`src/rtl/inst_prefetch_queue.sv`:
```
// Instruction prefetch queue: sequential fetch from fixed-latency imem into a show-ahead FIFO for decode.
// Optional same-cycle bypass of the returning word into an empty queue is enabled by defining PFQ_BYPASS_EN.
module inst_prefetch_queue #(
    parameter int          DEPTH    = 4,
    parameter logic [31:0] RESET_PC = 32'd0
) (
    input  logic                       clk,
    input  logic                       rst,
    input  logic                       redirect,
    input  logic [31:0]                redirect_pc,
    output logic                       imem_req,
    output logic [31:0]                imem_addr,
    input  logic [31:0]                imem_rdata,
    output logic                       deq_valid,
    output logic [31:0]                deq_inst,
    output logic [31:0]                deq_pc4,
    input  logic                       deq_ready,
    output logic [$clog2(DEPTH):0]     occupancy
);
    localparam int PTR_W = $clog2(DEPTH);
    localparam int CNT_W = PTR_W + 1;
    localparam logic [CNT_W-1:0] FULL = CNT_W'(DEPTH);

    logic [31:0]      fetch_pc;
    logic             inflight;
    logic [31:0]      inflight_pc;
    logic [31:0]      inst_mem [DEPTH];
    logic [31:0]      pc4_mem  [DEPTH];
    logic [PTR_W-1:0] rd_ptr, wr_ptr;
    logic [CNT_W-1:0] count;
    logic [CNT_W:0]   credit;
    logic             empty, push, pop, bypass;

    // An outstanding fetch already owns a slot, so a return can never find the queue full.
    assign credit    = {1'b0, count} + {{CNT_W{1'b0}}, inflight};
    assign empty     = (count == '0);
    assign imem_req  = ~rst & ~redirect & (credit < {1'b0, FULL});
    assign imem_addr = fetch_pc;

`ifdef PFQ_BYPASS_EN
    assign bypass = empty & inflight & ~redirect & deq_ready;
`else
    assign bypass = 1'b0;
`endif

    assign push      = inflight & ~redirect & ~bypass;
    assign pop       = ~empty & ~redirect & deq_ready;
    assign deq_valid = (~empty & ~redirect) | bypass;
    assign occupancy = count;

    always_comb begin
        deq_inst = '0;
        deq_pc4  = '0;
        if (bypass) begin
            deq_inst = imem_rdata;
            deq_pc4  = inflight_pc + 32'd4;
        end else if (!empty) begin
            deq_inst = inst_mem[rd_ptr];
            deq_pc4  = pc4_mem[rd_ptr];
        end
    end

    always_ff @(posedge clk or posedge rst) begin
        if (rst) begin
            fetch_pc    <= RESET_PC;
            inflight    <= 1'b0;
            inflight_pc <= '0;
            rd_ptr      <= '0;
            wr_ptr      <= '0;
            count       <= '0;
        end else begin
            inflight    <= imem_req;
            inflight_pc <= fetch_pc;
            if (redirect) begin
                fetch_pc <= {redirect_pc[31:2], 2'b00};
                rd_ptr   <= '0;
                wr_ptr   <= '0;
                count    <= '0;
            end else begin
                if (imem_req) fetch_pc <= fetch_pc + 32'd4;
                if (push) wr_ptr <= wr_ptr + 1'b1;
                if (pop)  rd_ptr <= rd_ptr + 1'b1;
                if (push && !pop)      count <= count + 1'b1;
                else if (pop && !push) count <= count - 1'b1;
            end
        end
    end

    always_ff @(posedge clk) begin
        if (push) begin
            assert (count != FULL);
            inst_mem[wr_ptr] <= imem_rdata;
            pc4_mem[wr_ptr]  <= inflight_pc + 32'd4;
        end
    end
endmodule

```
`config.mk`:
```
export PLATFORM = ihp-sg13g2
export DESIGN_NAME = inst_prefetch_queue
export DESIGN_NICKNAME = d
export VERILOG_FILES = /design/src/rtl/inst_prefetch_queue.sv
export SDC_FILE = /design/constraint.sdc
export NUM_CORES = 1
export LEC_CHECK = 0
export BUFFER_PORTS_ARGS = -buffer_cell sg13g2_buf_2
export CAP_MARGIN = 20
export CELL_PAD_IN_SITES_DETAIL_PLACEMENT = 1
export CELL_PAD_IN_SITES_GLOBAL_PLACEMENT = 2
export CORE_UTILIZATION = 46
export DETAILED_ROUTE_END_ITERATION = 16
export GPL_TIMING_DRIVEN = 0
export PLACE_DENSITY_LB_ADDON = 0.1
export RECOVER_POWER = 50
export SLEW_MARGIN = 20
export SYNTH_ARGS = -nofsm -noshare
export SYNTH_HDL_FRONTEND = slang
export SYNTH_SLANG_ARGS = --single-unit
export TNS_END_PERCENT = 100
```
`constraint.sdc`:
```
create_clock -name clk -period 4.3 [get_ports clk]
set_input_delay 0.43 -clock clk [delete_from_list [all_inputs] [get_ports clk]]
set_output_delay 0.43 -clock clk [all_outputs]
set_load 0.005 [all_outputs]
```
==> summary.md, run 1 <==
| Metric | Value |
|---|---|
| All-Layer GR Usage | `9.40%` |
| Via density | `5.80` |
| CTS tree | `done` |
| Clock transition at path regs | `0.03 ns` |
| Via count | `10100` |
| Slew Viols, Final | `0` |
| Max-fanout violation count | `0` |
| Largest net degree at the start of global routing | `11` |
| Final wirelength | `54.7 mm` |
| First-pass GRT wire length | `83.2 mm` |
| Relative slew slack | `81.1%` |
| Routed wire per std cell | `31.5 um` |
| Fmax | `389 MHz` |
| Final period util | `59.8%` |
| Yosys top cell by area | `dfrbpq_1` |
| Cell area after layout | `32300 sq um` |
| Worst vdd ir | `5.22 mV` |
| H-tree depth | `3` |
| GRT Metal4 Usage | `0.0113%` |
| Buf/Inv on CP | `5` |
| Critical Path AT | `2.14 ns` |
| Leak | `1.60 uW` |
| Detailed Routing Iterations Pass 1 | `4` |
| Global route hottest layer | `Metal2` |
| Crit path capture type | `output pin` |
| Yosys top cell area share | `58.4%` |
| Die area | `75700 sq um` |
| Fin crit period | `2.57 ns` |
| Grt Metal3 use | `15.9%` |
| Warnings from Yosys | `1` |
| PD cells | `252 nW/um^2` |
| Clock Path Buffers | `3` |
| Crit Path Category | `reg -> out` |
| Setup Buffers After CTS | `0` |
| R2R setup slack | `2.37 ns` |
| Most common cell after layout, fill and taps aside | `dfrbpq_1` |
| Antenna viol nets, final | `0` |
| Ys flop type | `dfrbpq_1` |
| Gpl congestion | `0.519` |
| WHS | `0.246 ns` |
| Clock skew | `0.00855 ns` |
| GR Metal2 Demand/Resource | `22.4%` |
| Startpoint Class | `flip-flop` |
| Worst Path Required | `3.87 ns` |
| Fin. Hold Viols | `0` |
| Initial Utilization | `46.5%` |
| Number of placement rows | `63` |
| Die Wd | `275 um` |
| Tot Pwr | `8140 uW` |
| Cts bufs inserted | `49` |
| Worst hold path type | `reg -> reg` |
| TNS Setup | `0 ns` |
| Syn Inst Count | `1193` |
| Placed cell area | `30400 sq um` |
| Resized Gates After CTS | `0` |
| Worst-path fanout max | `8` |
| RSZ-0062 raised after global routing | `no` |
| Critical path's top delay family | `buffers and inverters` |
| CTS root buf | `buf_8` |
| CP cell instances | `buf_1 -> buf_1 -> buf_2 -> buf_1 -> mux4_1 -> nor2b_1 -> buf_2` |
| Status | `finished, final reports clean` |
| Worst Max-Slew Pin Slew | `0.474 ns` |
| Post-Syn Area | `26500 sq um` |
| Setup Viol. Count Final | `0` |
| Antenna cells | `0` |
| Fin util | `56.6%` |
| Flop and latch count out of synthesis | `316` |
| # DRC | `0` |
| Core footprint | `57000 sq um` |
| Syn Area/Cell | `22.2 sq um` |
| Most frequent cells in the layout | `dfrbpq_1, tiehi, buf_1` |
| DP HPWL | `42.7 mm` |
| Die height | `275 um` |
| Nets | `1807` |
| Synth unique cells | `32` |
| Share of cells above drive strength 1 | `11.0%` |
| Largest stage delay, worst path | `0.41 ns` |
| Initial antenna violation count | `0` |
| Ranking of synthesized cells by area | `dfrbpq_1, mux2_1, mux4_1` |
| IO buf count | `162` |
| IO Pins | `169` |
| CP most frequent cell | `buf_1` |
| Max cap viols | `0` |
| Vias in the first global route | `11200` |
| Sequential area share after synthesis | `58.4%` |
| Area grow syn2layout | `21.7%` |
| Cts hold-fix bufs | `0` |
| Num tapcells | `0` |
| Drt initial violations | `368` |
| Worst-Skew Late Latency | `0.31 ns` |
| Overflow after GRT | `0` |
| Crit-path slowest cell | `buf_1` |
| CTS sink count | `316` |
-- cells by family (layout without fill, tap and decap cells) --
kind of cell | Yosys count | count (layout) | share of synthesized area, %
compound gates | 152 | 152 | 5.21
xor+xnor | 61 | 61 | 3.34
buf+inv | 111 | 406 | 3.33
flops | 316 | 316 | 58.4
mux | 193 | 193 | 17.9
other cells | 2 | 252 | 0.0547
simple gates | 358 | 358 | 11.8
-- stage by stage --
stage / worst slack [ns] / cells
after floorplan: 2.47 / 1443
after global placement: 2.01 / 1605
after detailed placement: 2.06 / 1687
after CTS: 1.71 / 1737
after global routing: 1.57 / 1738
final: 1.73 / 1738
-- layout make-up --
cell class | instances | area [sq um]
plain buffers | 103 | 771
clock buffers | 49 | 2030
clock inverters | 1 | 10.9
fillers | 3474 | 24800
inverters | 8 | 43.5
multi-input cells | 764 | 10100
flip-flops and latches | 316 | 15500
tie cells | 252 | 1830
repair buffers | 245 | 2010
-- power breakdown --
part           switching [uW]  total [uW]  internal (uW)
combinational             415         998            583
sequential                186        4800           4620
clock                     837        2340           1500
-- worst paths after layout --
check | start | end | cells after the start
worst min register to register | imem_addr[3]$_DFFE_PP0P_ | inflight_pc[3]$_DFF_PP0_ | 0
worst min-delay path | imem_addr[3]$_DFFE_PP0P_ | inflight_pc[3]$_DFF_PP0_ | 0
worst max-delay path | rd_ptr[0]$_DFFE_PP0P_ | deq_pc4[6] | 7
worst max register to register | inflight$_DFF_PP0_ | inst_mem[1][18]$_DFFE_PP_ | 10
max in group asynchronous | rst | imem_addr[17]$_DFFE_PP0P_ | 6
min in group asynchronous | rst | imem_addr[18]$_DFFE_PP0P_ | 4
-- flip-flops by register name, summed over array words and instances, names as in the netlist --
register and flops:
pc4_mem 120, inst_mem 128, occupancy 3, rd_ptr 2, wr_ptr 2, imem_addr 30
inflight_pc 30, inflight 1
-- Yosys cell counts, types with 15 or more instances --
cell type / instances
nand2_1: 112
mux2_1: 131
xnor2_1: 35
nor2_1: 71
nand3_1: 27
xor2_1: 26
nand4_1: 15
o21ai_1: 92
nor2b_1: 70
buf_1: 70
mux4_1: 62
buf_2: 29
a21oi_1: 59
dfrbpq_1: 316
-- per-layer routing --
metal / vias up / wire length, um
Metal4: 0 / 468
Metal1: 5344 / -
Metal3: 93 / 25700
Metal2: 4646 / 28600
Metal5: - / 0
(Power assumes the default switching activity.)
==> run 2, diff against run 1 <==
--- a/config.mk
+++ b/config.mk
@@ -5,11 +5,12 @@
 export SDC_FILE = /design/constraint.sdc
 export NUM_CORES = 1
 export LEC_CHECK = 0
+export ABC_AREA = 1
 export BUFFER_PORTS_ARGS = -buffer_cell sg13g2_buf_2
 export CAP_MARGIN = 20
 export CELL_PAD_IN_SITES_DETAIL_PLACEMENT = 1
 export CELL_PAD_IN_SITES_GLOBAL_PLACEMENT = 2
-export CORE_UTILIZATION = 46
+export CORE_UTILIZATION = 35
 export DETAILED_ROUTE_END_ITERATION = 16
 export GPL_TIMING_DRIVEN = 0
 export PLACE_DENSITY_LB_ADDON = 0.1
==> constraint.sdc (replaced) <==
create_clock -name clk -period 2.1 [get_ports clk]
set_input_delay 0.21 -clock clk [delete_from_list [all_inputs] [get_ports clk]]
set_output_delay 0.21 -clock clk [all_outputs]
set_load 0.005 [all_outputs]
==> run 2 against run 1 <==
Net effect: highest routed layer is now Metal5; setup slack worse by 2.2 ns; first-iteration DRC count grew 57%; largest cell class unchanged; the run now ends with setup timing unresolved; wire length is 32% higher.
==> summary.md, run 2 <==
| Metric | Value |
|---|---|
| Worst-Skew Late Latency | `0.28 ns (-0.03 ns)` |
| Ranking of synthesized cells by area | `dfrbpq_1, a21oi_1, o21ai_1` |
| Post-synthesis xor/xnor area fraction | `1.72% (-1.6 points)` |
| Worst Hold Depth | `3 (+3)` |
| Core footprint | `76600 sq um (+34%)` |
| Final period util | `122%` |
| Clk pwr share | `24.2% (-4.6 points)` |
| Post-Syn Area | `27000 sq um (+1.9%)` |
| Routed wire per std cell | `30.5 um (-3.0%)` |
| Clock skew | `0.00786 ns (-0.000688 ns)` |
| Cts bufs inserted | `49 (unchanged)` |
| Worst Path Required | `2.24 ns (-1.63 ns)` |
| R2R setup slack | `-0.45 ns (-2.82 ns)` |
| Num tapcells | `0 (unchanged)` |
| Die Wd | `313 um (+14%)` |
| Cts hold-fix bufs | `0 (unchanged)` |
| Crit Path Category | `reg -> reg` |
| Setup Viol. Count Final | `64 (+64)` |
| Worst Max-Slew Pin Slew | `0.310 ns (-0.164 ns)` |
| Largest reg by FF count | `inst_mem` |
| Fmax | `392 MHz` |
| Fin crit period | `2.55 ns` |
| All-Layer GR Usage | `9.53% (+0.13 points)` |
| Number of placement rows | `73 (+16%)` |
| Via count | `13200 (+31%)` |
| Overflow after GRT | `0 (unchanged)` |
| Most frequent cells in the layout | `dfrbpq_1, buf_1, tiehi` |
| Tot Pwr | `21600 uW (+170%)` |
| Relative slew slack | `87.6% (+6.5 points)` |
| Leak | `2.59 uW (+62%)` |
| PD cells | `623 nW/um^2 (+150%)` |
| R2r startpoint | `imem_addr[2]$_DFFE_PP0P_` |
| Area of the multi-input gates | `9950 sq um (-1.4%)` |
| Critical Path AT | `2.69 ns (+0.55 ns)` |
| Warnings from Yosys | `1 (unchanged)` |
| Nets | `2440 (+35%)` |
| Largest net degree at the start of global routing | `9 (-2)` |
| Sequential area share after synthesis | `57.3% (-1.1 points)` |
| # DRC | `0 (unchanged)` |
| Largest family of logic cells by synthesized area | `compound AO/OA/AOI/OAI gates` |
| Die area | `97900 sq um (+29%)` |
| RSZ-0062 raised after global routing | `yes` |
| Fin util | `45.3% (-11 points)` |
| Final wirelength | `72.4 mm (+32%)` |
| Sw frac | `25.3% (+7.7 points)` |
| Worst hold path type | `in -> reg` |
| Filler cells | `5381 (+55%)` |
| DP HPWL | `55.9 mm (+31%)` |
| Via density | `5.58 (-3.9%)` |
| Yosys top cell by area | `dfrbpq_1` |
| Hold Startpoint | `imem_rdata[20]` |
| Yosys top cell area share | `57.3% (-1.1 points)` |
| FF-to-FF path depth | `23 (+13)` |
| Max cap viols | `0 (unchanged)` |
| Area grow syn2layout | `28.3%` |
| Status | `finished, violations left` |
| Seq pwr share | `50.8% (-8.2 points)` |
| Most common cell after layout, fill and taps aside | `dfrbpq_1` |
| Storage cell area | `15500 sq um (about the same)` |
| Hold endpoint | `inst_mem[2][20]$_DFFE_PP_` |
| Flop and latch count out of synthesis | `316 (unchanged)` |
| Combinational Power Share | `25.0% (+13 points)` |
| TNS Setup | `-12.60 ns (-12.60 ns)` |
| Vias in the first global route | `14100 (+25%)` |
| Number of flip-flops in the largest register | `128 (unchanged)` |
| CTS tree | `done` |
| Startpoint Class | `flip-flop` |
| Synth unique cells | `28 (-13%)` |
| Mux cell area share after synthesis | `0.806% (-17 points)` |
| WHS | `0.107 ns (-0.139 ns)` |
| CTS sink count | `316 (unchanged)` |
| H-tree depth | `3 (unchanged)` |
| Ys flop type | `dfrbpq_1` |
| Gpl congestion | `0.512 (-1.3%)` |
| Fin. Hold Viols | `0 (unchanged)` |
| IO buf count | `162 (unchanged)` |
| Top post-synthesis cells by count | `dfrbpq_1, a21oi_1, o21ai_1` |
| Worst vdd ir | `10.8 mV (+110%)` |
| Share of cells above drive strength 1 | `14.3% (+3.3 points)` |
| Simple-gate portion of the synthesized area | `16.4% (+4.6 points)` |
| Die height | `313 um (+14%)` |
| Complex-gate fraction of the synthesized area | `17.2% (+12 points)` |
| CTS root buf | `buf_16` |
| Clock transition at path regs | `0.02 ns (about the same)` |
| Initial Utilization | `35.3% (-11 points)` |
| Clock Path Buffers | `3 (unchanged)` |
| Antenna cells | `0 (unchanged)` |
| Slew Viols, Final | `0 (unchanged)` |
| Sw Pwr | `5470 uW (+280%)` |
| Antenna viol nets, final | `0 (unchanged)` |
| Failing checks | `setup timing` |
| Max-fanout violation count | `0 (unchanged)` |
| Crit path capture type | `flip-flop` |
| Detailed Routing Iterations Pass 1 | `5 (+1)` |
| Drt initial violations | `577 (+57%)` |
| Worst-path fanout max | `5 (-3)` |
| Syn Inst Count | `1685 (+41%)` |
| Most common cell in the netlist | `dfrbpq_1` |
| First-pass GRT wire length | `106 mm (+27%)` |
| RR Endpoint | `imem_addr[28]$_DFFE_PP0P_` |
| IO Pins | `169 (unchanged)` |
| Biggest regs | `inst_mem x128, pc4_mem x120` |
| Pint | `16100 uW (+140%)` |
| Syn Area/Cell | `16.0 sq um (-28%)` |
| Setup ws final | `-0.453 ns (-2.18 ns)` |
| Initial antenna violation count | `0 (unchanged)` |
run 2: cell types whose count changed in the layout (fill, tap and decap cells not counted), moves of 65 or more:
cell and delta:
buf_1 +68, inv_1 +149, mux2_1 -119, a21oi_1 +181, nor2b_1 -65, nor2_1 +65
o21ai_1 +129, nand2b_1 +112
run 2: power by group through the flow:
stage               Clock [uW]  Combinational (uW)  Sequential (uW)
CTS                       5310                5480            11000
detailed placement           0                5270            11000
floorplan                    0                2850            10900
finish                    5230                5400            11000
global route              5530                6140            11100
global placement             0                4910            11000
run 2: cells by family after synthesis:
kind of cell / Yosys count
other: 2
and+or+nand+nor: 540
muxes: 12
buffers and inverters: 277
AOI/OAI and AO/OA: 506
DFF: 316
xor gates and xnor gates: 32
run 2: worst max-delay path by stage:
stage,startpoint,endpoint,slack (ns),cells after the start
2_1_floorplan,inflight_pc[2]$_DFF_PP0_,pc4_mem[0][30]$_DFFE_PP_,-0.31,16
3_3_place_gp,inflight_pc[2]$_DFF_PP0_,pc4_mem[3][31]$_DFFE_PP_,-1.11,16
3_5_place_dp,inflight_pc[2]$_DFF_PP0_,pc4_mem[0][31]$_DFFE_PP_,-1.20,16
4_1_cts,inflight_pc[2]$_DFF_PP0_,pc4_mem[2][29]$_DFFE_PP_,-0.42,20
5_1_grt,imem_addr[2]$_DFFE_PP0P_,imem_addr[28]$_DFFE_PP0P_,-0.66,23
6_report,imem_addr[2]$_DFFE_PP0P_,imem_addr[28]$_DFFE_PP0P_,-0.45,23
run 2: final cells by class:
| cell class | count | share of cell area, % |
|---|---|---|
| flip-flops and latches | 316 | 44.7 |
| multi-input cells | 1090 | 28.7 |
| repair buffers | 388 | 9.95 |
| clock buffers | 49 | 6.41 |
| tie cells | 252 | 5.27 |
| plain buffers | 117 | 2.51 |
| inverters | 158 | 2.49 |
| clock inverters | 1 | 0.0314 |
run 2: per-layer routing:
| metal | GRT usage, % | wire length, um |
|---|---|---|
| Metal5 | 0 | 44 |
| Metal4 | 0.0390 | 1040 |
| Metal3 | 15.1 | 31700 |
| Metal2 | 23.8 | 39600 |
run 2: timing repair:
action                                  CTS  global route
pin swaps                                33            28
endpoints found under the setup margin  167           164
gates resized for setup                  78            34
setup buffers                            62            54
run 2: critical path, stage by stage (launching register included):
cell	delay [ns]
dfrbpq_2	0.20
nand2_2	0.08
nor2_2	0.09
nand2_2	0.08
nor2_2	0.10
nand2_2	0.08
nor2_2	0.09
nand2_2	0.07
nor3_2	0.13
nand2_2	0.08
nor2_2	0.06
buf_2	0.09
nand2_2	0.06
nor3_2	0.12
nand4_1	0.11
buf_2	0.12
nor3_2	0.12
nand4_1	0.10
buf_2	0.11
nor3_2	0.16
buf_2	0.13
nand2_2	0.06
xor2_1	0.11
o21ai_1	0.09
run 2: metrics by stage:
stage,setup WS [ns],std cells,area [sq um]
global placement,-1.11,2097,30300
detailed placement,-1.20,2220,31200
global route,-0.660,2371,34700
floorplan,-0.313,1935,28900
finish,-0.453,2371,34700
CTS,-0.417,2329,34300
==> run 3, diff against run 2 <==
--- a/config.mk
+++ b/config.mk
@@ -15,6 +15,7 @@
 export GPL_TIMING_DRIVEN = 0
 export PLACE_DENSITY_LB_ADDON = 0.1
 export RECOVER_POWER = 50
+export SETUP_SLACK_MARGIN = 0.3
 export SLEW_MARGIN = 20
 export SYNTH_ARGS = -nofsm -noshare
 export SYNTH_HDL_FRONTEND = slang
==> constraint.sdc (replaced) <==
create_clock -name clk -period 2.1 [get_ports clk]
set_input_delay 0.42 -clock clk [delete_from_list [all_inputs] [get_ports clk]]
set_output_delay 0.42 -clock clk [all_outputs]
set_load 0.005 [all_outputs]
==> run 3 against run 2 <==
Net effect: the flow still finishes with violations (setup timing); global-route usage increased by 0.34 points; sequential share of layout area is 4.2 points lower; non-clock buffer count grew 37; power increased by 9.8%; cell area increased by 11%; critical path depth up 5; cell count increased by 1.6%.
==> summary.md, run 3 (same netlist as run 2, synthesis figures left out) <==
| Metric | Value |
|---|---|
| Clock skew | `0.0169 ns (+0.00909 ns)` |
| IO buf count | `162 (unchanged)` |
| Failing checks | `setup timing` |
| CTS sink count | `316 (unchanged)` |
| Worst-Skew Late Latency | `0.28 ns (about the same)` |
| Largest net degree at the start of global routing | `9 (unchanged)` |
| # DRC | `0 (unchanged)` |
| Gpl congestion | `0.517 (+0.90%)` |
| Clock transition at path regs | `0.02 ns (about the same)` |
| First-pass GRT wire length | `110 mm (+4.3%)` |
| Number of flip-flops in the largest register | `128 (unchanged)` |
| Tot Pwr | `23700 uW (+9.8%)` |
| CTS root buf | `buf_16` |
| Fin util | `50.1% (+4.8 points)` |
| Antenna cells | `0 (unchanged)` |
| Biggest regs | `inst_mem x128, pc4_mem x120` |
| Worst Max-Slew Pin Slew | `0.332 ns (+0.0220 ns)` |
| Via density | `5.61 (+0.53%)` |
| Status | `finished, violations left` |
| CP most frequent cell | `buf_1` |
| Final period util | `123% (+1.2 points)` |
| Cts hold-fix bufs | `0 (unchanged)` |
| Largest reg by FF count | `inst_mem` |
| Die area | `97900 sq um (unchanged)` |
| Num tapcells | `0 (unchanged)` |
| Die Wd | `313 um (unchanged)` |
| Initial Utilization | `35.3% (unchanged)` |
| Routed wire per std cell | `31.3 um (+2.7%)` |
| Slew Viols, Final | `0 (unchanged)` |
| Vias in the first global route | `14400 (+2.5%)` |
| DP HPWL | `56.0 mm (+0.16%)` |
| Drt initial violations | `535 (-7.3%)` |
| Crit-path slowest cell | `dfrbpq_2` |
| Grt Metal3 use | `15.4% (+0.29 points)` |
| Core footprint | `76600 sq um (unchanged)` |
| Global route hottest layer | `Metal2` |
| Die height | `313 um (unchanged)` |
| Crit path capture type | `flip-flop` |
| Max cap viols | `0 (unchanged)` |
| IO Pins | `169 (unchanged)` |
| Leak | `2.46 uW (-5.0%)` |
| Share of cells above drive strength 1 | `23.3% (+9.0 points)` |
| Fin. Hold Viols | `0 (unchanged)` |
| Worst Path Required | `2.24 ns (about the same)` |
| Setup Viol. Count Final | `72 (+13%)` |
| Critical Path AT | `2.72 ns (+0.03 ns)` |
| Relative slew slack | `86.7% (-0.88 points)` |
| Crit Path Category | `reg -> reg` |
| Overflow after GRT | `0 (unchanged)` |
| Worst hold path type | `reg -> reg` |
| Via count | `13500 (+2.1%)` |
| Detailed Routing Iterations Pass 1 | `4 (-1)` |
| Nets | `2477 (+1.5%)` |
| CTS tree | `done` |
| Fmax | `388 MHz (-0.99%)` |
| Fin crit period | `2.58 ns (+0.0256 ns)` |
| Place WS | `-1.21 ns (-0.0100 ns)` |
| Cts bufs inserted | `49 (unchanged)` |
| All-Layer GR Usage | `9.87% (+0.34 points)` |
| Final wirelength | `75.5 mm (+4.3%)` |
| Number of placement rows | `73 (unchanged)` |
| Worst vdd ir | `9.12 mV (-16%)` |
| Filler cells | `5109 (-5.1%)` |
| Antenna viol nets, final | `0 (unchanged)` |
| H-tree depth | `3 (unchanged)` |
| GR Metal2 Demand/Resource | `25.0% (+1.2 points)` |
| PD cells | `619 nW/um^2 (-0.62%)` |
| Clock Path Buffers | `3 (unchanged)` |
| GRT Metal4 Usage | `0% (-0.039 points)` |
| Most common cell after layout, fill and taps aside | `dfrbpq_1` |
| RSZ-0062 raised after global routing | `yes` |
| Most frequent cells in the layout | `dfrbpq_1, tiehi, buf_2` |
| Worst-path fanout max | `4 (-1)` |
| Largest stage delay, worst path | `0.20 ns (about the same)` |
| Setup ws final | `-0.478 ns (-0.0256 ns)` |
| Max-fanout violation count | `0 (unchanged)` |
| Initial antenna violation count | `0 (unchanged)` |
| Area grow syn2layout | `41.8%` |
| Startpoint Class | `flip-flop` |
==> run 3: final timing paths <==
check | startpoint | end | slack [ns] | cells past startpoint
max reg2reg | inflight_pc[2]$_DFF_PP0_ | pc4_mem[3][17]$_DFFE_PP_ | -0.48 | 28
max in group asynchronous | rst | imem_addr[16]$_DFFE_PP0P_ | 0.90 | 6
min in group asynchronous | rst | inflight_pc[27]$_DFF_PP0_ | 0.49 | 3
min reg2reg | imem_addr[20]$_DFFE_PP0P_ | inflight_pc[20]$_DFF_PP0_ | 0.23 | 0
max | inflight_pc[2]$_DFF_PP0_ | pc4_mem[3][17]$_DFFE_PP_ | -0.48 | 28
min | imem_addr[20]$_DFFE_PP0P_ | inflight_pc[20]$_DFF_PP0_ | 0.23 | 0
==> run 3: metrics by stage <==
stage | hold slack (ns) | TNS (ns) | instances | cell area (sq um)
floorplan | 0.220 | -7.21 | 1935 | 28900
global placement | 0.230 | -60.80 | 2097 | 30300
detailed placement | 0.230 | -123.12 | 2220 | 31200
CTS | 0.234 | -20.35 | 2381 | 37300
global route | 0.231 | -36.00 | 2408 | 38300
finish | 0.231 | -23.03 | 2408 | 38300
==> run 3: layout make-up <==
class	count	area (sq um)	share of cell area, %
Buffer	119	1730	4.52
Clock buffer	49	2220	5.80
Clock inverter	1	10.9	0.0284
Inverter	158	885	2.31
Multi-Input combinational cell	1090	10400	27.1
Sequential cell	316	15500	40.4
Tie cell	252	1830	4.77
Timing Repair Buffer	423	5750	15.0
==> run 3: critical path, delay by kind of cell, from the launching register on <==
family          cells  cell delay, ns
flops               1            0.20
buf+inv            19            1.52
compound gates      1            0.06
xor+xnor            1            0.09
simple gates        7            0.59
==> run 3: per-layer routing <==
layer / share of wire [%] / up-vias / routed length (um)
Metal5: 0 / - / 0
Metal4: 1.6 / 0 / 1170
Metal3: 43 / 157 / 32300
Metal2: 56 / 6326 / 42000
Metal1: - / 7019 / -
==> run 3: what timing repair did <==
item | in CTS | in global routing
pin swaps | 142 | 70
setup endpoints to repair | 282 | 229
setup buffers | 111 | 27
gates resized for setup | 392 | 126
gates cloned | 0 | 0
==> run 3: report_power, final <==
| group | total [uW] | switching, uW | internal [uW] |
|---|---|---|---|
| Clock | 5250 | 1850 | 3400 |
| Sequential | 11000 | 555 | 10400 |
| Combinational | 7490 | 3590 | 3900 |
